`src/rtl/cpu_pkg.sv`:
```
// Shared CPU pipeline types and widths for the fetch/decode front end.
package cpu_pkg;
  localparam int PC_W = 16;
  localparam int INSTR_W = 32;
  localparam logic [3:0] OPC_BRANCH = 4'b0011;

  typedef enum logic [1:0] {IDLE, REQ, HOLD, DRAIN} fetchState_t;
endpackage

```
`src/rtl/fetch_skid_buf.sv`:
```
// One-entry skid holding an acked instruction the stalled IF/ID register could not take.
// Latency: one cycle from load to valid; clear takes priority over load.
module fetch_skid_buf #(
  parameter int PC_W = cpu_pkg::PC_W,
  parameter int INSTR_W = cpu_pkg::INSTR_W
) (
  input  logic               clk,
  input  logic               reset,
  input  logic               load,
  input  logic               clear,
  input  logic [INSTR_W-1:0] loadData,
  input  logic [PC_W-1:0]    loadPc,
  output logic [INSTR_W-1:0] data,
  output logic [PC_W-1:0]    pc,
  output logic               valid
);
  always_ff @(posedge clk or posedge reset) begin
    if (reset) begin
      valid <= 1'b0;
      data  <= '0;
      pc    <= '0;
    end else if (clear) begin
      valid <= 1'b0;
    end else if (load) begin
      valid <= 1'b1;
      data  <= loadData;
      pc    <= loadPc;
    end
  end
endmodule

```
`src/rtl/fetch_stage.sv`:
```
// Instruction fetch: one request in flight, IF/ID register updated once per acked fetch, one per cycle.
// A stall with data in hand parks it in the skid; a branch flushes IF/ID and drains any un-acked request.
module fetch_stage #(
  parameter int PC_W = 16,
  parameter int INSTR_W = 32,
  parameter logic [PC_W-1:0] RESET_PC = '0
) (
  input  logic               clk,
  input  logic               reset,
  input  logic               stop_i,
  input  logic               sel_branch_i,
  input  logic [PC_W-1:0]    branch_target_i,
  output logic               imem_req_o,
  output logic [PC_W-1:0]    imem_addr_o,
  input  logic               imem_ack_i,
  input  logic [INSTR_W-1:0] imem_rdata_i,
  output logic [INSTR_W-1:0] ifid_instr_o,
  output logic [PC_W-1:0]    ifid_pc_o,
  output logic               ifid_valid_o,
  output logic [3:0]         opcode_o
);
  import cpu_pkg::*;

  fetchState_t state, stateNxt;
  logic [PC_W-1:0]    pc, pcNxt, addrNxt, ifidPcNxt, pcInc;
  logic [INSTR_W-1:0] ifidInstrNxt, skidData;
  logic [PC_W-1:0]    skidPc;
  logic               ifidValidNxt, skidValid, skidLoad, skidClear;
  logic               awake;

  fetch_skid_buf #(.PC_W(PC_W), .INSTR_W(INSTR_W)) skidBuf (
    .clk      (clk),
    .reset    (reset),
    .load     (skidLoad),
    .clear    (skidClear),
    .loadData (imem_rdata_i),
    .loadPc   (imem_addr_o),
    .data     (skidData),
    .pc       (skidPc),
    .valid    (skidValid)
  );

  assign pcInc      = pc + PC_W'(4);
  assign imem_req_o = (state == REQ) || (state == DRAIN);
  assign opcode_o   = ifid_valid_o ? ifid_instr_o[INSTR_W-1 -: 4] : 4'b0000;

  // awake holds IDLE for one extra cycle after reset release
  always_ff @(posedge clk or posedge reset) begin
    if (reset) begin
      state        <= IDLE;
      pc           <= RESET_PC;
      imem_addr_o  <= RESET_PC;
      ifid_instr_o <= '0;
      ifid_pc_o    <= '0;
      ifid_valid_o <= 1'b0;
      awake        <= 1'b0;
    end else begin
      state        <= stateNxt;
      pc           <= pcNxt;
      imem_addr_o  <= addrNxt;
      ifid_instr_o <= ifidInstrNxt;
      ifid_pc_o    <= ifidPcNxt;
      ifid_valid_o <= ifidValidNxt;
      awake        <= 1'b1;
    end
  end

  always_comb begin
    stateNxt     = state;
    pcNxt        = pc;
    addrNxt      = imem_addr_o;
    ifidInstrNxt = ifid_instr_o;
    ifidPcNxt    = ifid_pc_o;
    ifidValidNxt = ifid_valid_o;
    skidLoad     = 1'b0;
    skidClear    = 1'b0;
    if (sel_branch_i) begin
      pcNxt        = branch_target_i & ~PC_W'(3);
      ifidValidNxt = 1'b0;
      skidClear    = 1'b1;
      stateNxt     = (state == REQ && !imem_ack_i) ? DRAIN : IDLE;
    end else begin
      unique case (state)
        IDLE: begin
          if (!stop_i && awake) begin
            stateNxt = REQ;
            addrNxt  = pc;
          end
        end
        REQ: begin
          if (imem_ack_i && !stop_i) begin
            ifidInstrNxt = imem_rdata_i;
            ifidPcNxt    = imem_addr_o;
            ifidValidNxt = 1'b1;
            pcNxt        = pcInc;
            addrNxt      = pcInc;
          end else if (imem_ack_i) begin
            skidLoad = 1'b1;
            stateNxt = HOLD;
          end else if (!stop_i) begin
            ifidValidNxt = 1'b0;
          end
        end
        HOLD: begin
          if (!stop_i && skidValid) begin
            ifidInstrNxt = skidData;
            ifidPcNxt    = skidPc;
            ifidValidNxt = 1'b1;
            skidClear    = 1'b1;
            pcNxt        = pcInc;
            stateNxt     = IDLE;
          end
        end
        DRAIN: begin
          if (imem_ack_i) stateNxt = IDLE;
        end
      endcase
    end
  end
endmodule

```
`config.mk`:
```
export PLATFORM = asap7
export DESIGN_NAME = fetch_stage
export DESIGN_NICKNAME = d
export VERILOG_FILES = /design/src/rtl/cpu_pkg.sv /design/src/rtl/fetch_skid_buf.sv /design/src/rtl/fetch_stage.sv
export SDC_FILE = /design/constraint.sdc
export NUM_CORES = 1
export LEC_CHECK = 0
export BUFFER_PORTS_ARGS = -buffer_cell BUFx3_ASAP7_75t_R
export CAP_MARGIN = 20
export CORE_UTILIZATION = 60
export CORNER = WC
export CTS_BUF_LIST = BUFx16f_ASAP7_75t_R
export DETAILED_ROUTE_END_ITERATION = 8
export PLACE_DENSITY = 0.87
export REMOVE_ABC_BUFFERS = 1
export SETUP_SLACK_MARGIN = 30.0
export SLEW_MARGIN = 20
export SYNTH_ARGS = -nofsm -noshare
export SYNTH_HDL_FRONTEND = slang
export SYNTH_SLANG_ARGS = --single-unit
export TNS_END_PERCENT = 10
```
`constraint.sdc`:
```
# times in ps, capacitances in fF
create_clock -name clk -period 1290 [get_ports clk]
set_input_delay 64.5 -clock clk [delete_from_list [all_inputs] [get_ports clk]]
set_output_delay 64.5 -clock clk [all_outputs]
set_load 3 [all_outputs]
```
==> flow_summary.json <==
{
  "worst_pin_slew_ps": 246,
  "initial_utilization_pct": 60.6,
  "dr.first_iter.drc_count": 233,
  "yosysSeqAreaShare_pct": 50.5,
  "routed.top_layer": "M5",
  "min_path_type": "in2reg",
  "cellLeakagePower_nw": 1170,
  "synthToLayoutAreaGrowth_pct": 24.6,
  "diodes": 0,
  "power_mw": 0.460,
  "clk_pin_slew_ps": 15,
  "syn_area_per_cell_sq_um": 0.144,
  "status": "complete, no violations",
  "max_freq_mhz": 1520,
  "cts_tree": "done",
  "grt_pass1_vias": 6372,
  "insertion_delay_ps": 82,
  "grt_first_pass_wirelength_mm": 3.08,
  "rsz0062_at_grt": "false",
  "peakVddDrop_v": 0.00137,
  "drt_first_pass_iters": 4,
  "pwr_density_cell_mw_per_mm2": 3930,
  "dp_hpwl_mm": 1.31,
  "layout_common_cells": "TIEHIx1, DFFASRHQNx1, BUFx3",
  "yosys_warnings": 1,
  "clock_skew_ps": 7.76,
  "wl_m4_microns": 225,
  "drt_wl_total_mm": 1.92,
  "drc": 0,
  "synth_cell_types": 30,
  "fin_crit_sh_pct": 51.0,
  "m3_length_mm": 1.01,
  "switching_share_pct": 33.9,
  "num_vias": 6879,
  "pwr-share-clk_pct": 24.4,
  "netlist_area_sq_um": 93.9,
  "crit_type": "reg2reg",
  "min_period_ps": 658,
  "maxSlewViolCount": 0,
  "wl_m2_microns": 623,
  "arrival_ps": 726,
  "nFillCells": 729,
  "syn_inst": 654,
  "p_seq_share_pct": 38.1,
  "clock-sinks": 125,
  "ys_ff_latch": 125,
  "ios": 123,
  "grt_max_degree": 79,
  "clockRootBuffer": "BUFx16f",
  "post_drt_wl_per_cell_microns": 1.95,
  "fin_util_pct": 75.5,
  "final_area_sq_um": 117,
  "viasPerCell": 6.99,
  "cp_max_fo": 15,
  "htreeDepth": 4,
  "p_switching_mw": 0.156,
  "setup_viol": 0,
  "numCtsBuffers": 17,
  "cts_max_path_buffers": 2,
  "cts_resized": 0,
  "cts_setup_buffers": 0,
  "layout_commonest_cell": "TIEHIx1",
  "fp.dieW_microns": 14.5,
  "required_ps": 1357,
  "p_comb_share_pct": 37.5,
  "core_sq_um": 155,
  "fp.dieArea_sq_um": 211,
  "num-nets-final": 934,
  "port_buffers": 116,
  "die_y_microns": 14.5,
  "track_usage_pct": 11.2,
  "start_kind": "flop",
  "cp-end-kind": "flop",
  "intPower_mw": 0.303,
  "gp_congestion": 0.560,
  "final_hold_viol_count": 0,
  "ant_nets": 0,
  "rows": 46,
  "maxCapViolations": 0,
  "maxSlewHeadroom_pct": 23.0,
  "detailed_place.area_sq_um": 110,
  "grt_overflow": 0,
  "drive_above_1_share_pct": 32.5,
  "final.setup.tns_ps": 0
}
[stage by stage]
stage / std cells / setup WS [ps] / hold WS [ps]
after floorplan: 731 / 464 / 55.2
after global placement: 947 / 647 / 83.2
after detailed placement: 949 / 641 / 83.9
after CTS: 979 / 633 / 18.6
after global routing: 984 / 608 / 14.6
final: 984 / 632 / 19.1
[layout make-up]
cell class	count	area, sq um	area share (%)
clock inverter	13	0.802	0.685
sequential	125	47.4	40.5
timing repair buffer	131	12.4	10.6
tie	130	5.69	4.86
clock buffer	17	5.45	4.66
inverter	99	4.39	3.75
tap	92	2.68	2.29
multi-input combinational	377	38.3	32.7
[path summary, 6_finish.rpt]
| check | startpoint | depth (start not counted) | end | slack, ps |
|---|---|---|---|---|
| max reg2reg | state[0] | 8 | pc[13] | 632 |
| max in group asynchronous | reset | 7 | skidBuf.data[20] | 1026 |
| min | imem_rdata_i[9] | 2 | skidBuf.data[9] | 19 |
| max | state[0] | 8 | pc[13] | 632 |
| min reg2reg | ifid_instr_o[11] | 1 | ifid_instr_o[11] | 83 |
| min in group asynchronous | reset | 3 | skidBuf.data[15] | 23 |
[logic make-up (layout without fill, tap and decap cells)]
logic type | Yosys count | count (layout) | share of synthesized area (%)
AO/OA/AOI/OAI | 210 | 210 | 24.1
XOR/XNOR | 8 | 8 | 1.41
buffers and inverters | 150 | 260 | 8.69
flip-flops | 125 | 125 | 50.5
other | 2 | 130 | 0.0932
AND/OR/NAND/NOR | 159 | 159 | 15.2
[sequential cells by signal, summed over array words and instances, names as in the netlist, 2 cells and up]
register      cells
pc               14
state             2
skidBuf.pc       14
ifid_pc_o        14
skidBuf.data     32
ifid_instr_o     32
imem_addr_o      14
[synth_stat cells]
master       count  area [sq um]
AND2x2           9         0.787
AND3x1          10         0.875
AND4x1           5         0.510
AO21x1          53          4.64
AO221x1          6         0.875
AO222x2          2         0.350
AO22x1           1         0.131
AO32x1           7         0.816
AOI211x1         2         0.350
AOI21x1         34          3.97
BUFx2           48          3.50
BUFx3            2         0.175
BUFx6f           1         0.146
DFFASRHQNx1    125          47.4
INVx1           98          4.29
INVx2            1        0.0583
NAND2x1         81          7.09
NOR2x1          26          2.27
NOR3x1           2         0.321
OA211x2         52          6.07
OA21x2          50          5.10
OAI21x1          3         0.350
OR2x2            9         0.787
OR3x1            8         0.700
OR4x1            6         0.612
OR5x1            3         0.350
TIEHIx1          1        0.0437
TIELOx1          1        0.0437
XNOR2x1          3         0.525
XNOR2x2          5         0.802
[routing by layer]
layer	vias up	GRT usage (%)
M1	2488	-
M2	3815	25.3
M3	493	22.9
M4	83	3.55
M5	0	3.17
M6	0	0
M7	-	0
[critical path, cell delays in order, from the launching register on]
cell and delay, ps:
DFFASRHQNx1 131, INVx2 49, AND3x1 52, OAI21x1 117
BUFx2 113, BUFx6f 56, BUFx6f 40, NOR2x1 26
AO221x1 48
[power by group through the flow]
stage / combinational [mW] / clock [mW] / sequential (mW)
final: 0.173 / 0.112 / 0.175
after global routing: 0.180 / 0.116 / 0.177
after CTS: 0.172 / 0.113 / 0.175
after detailed placement: 0.171 / 0 / 0.176
after global placement: 0.167 / 0 / 0.175
after floorplan: 0.122 / 0 / 0.174
[timing repair]
item,in CTS,in global routing
hold buffers,0,1
endpoints found under the setup margin,0,0
hold endpoints to repair,0,13
Power figures use the tool's default switching activity.
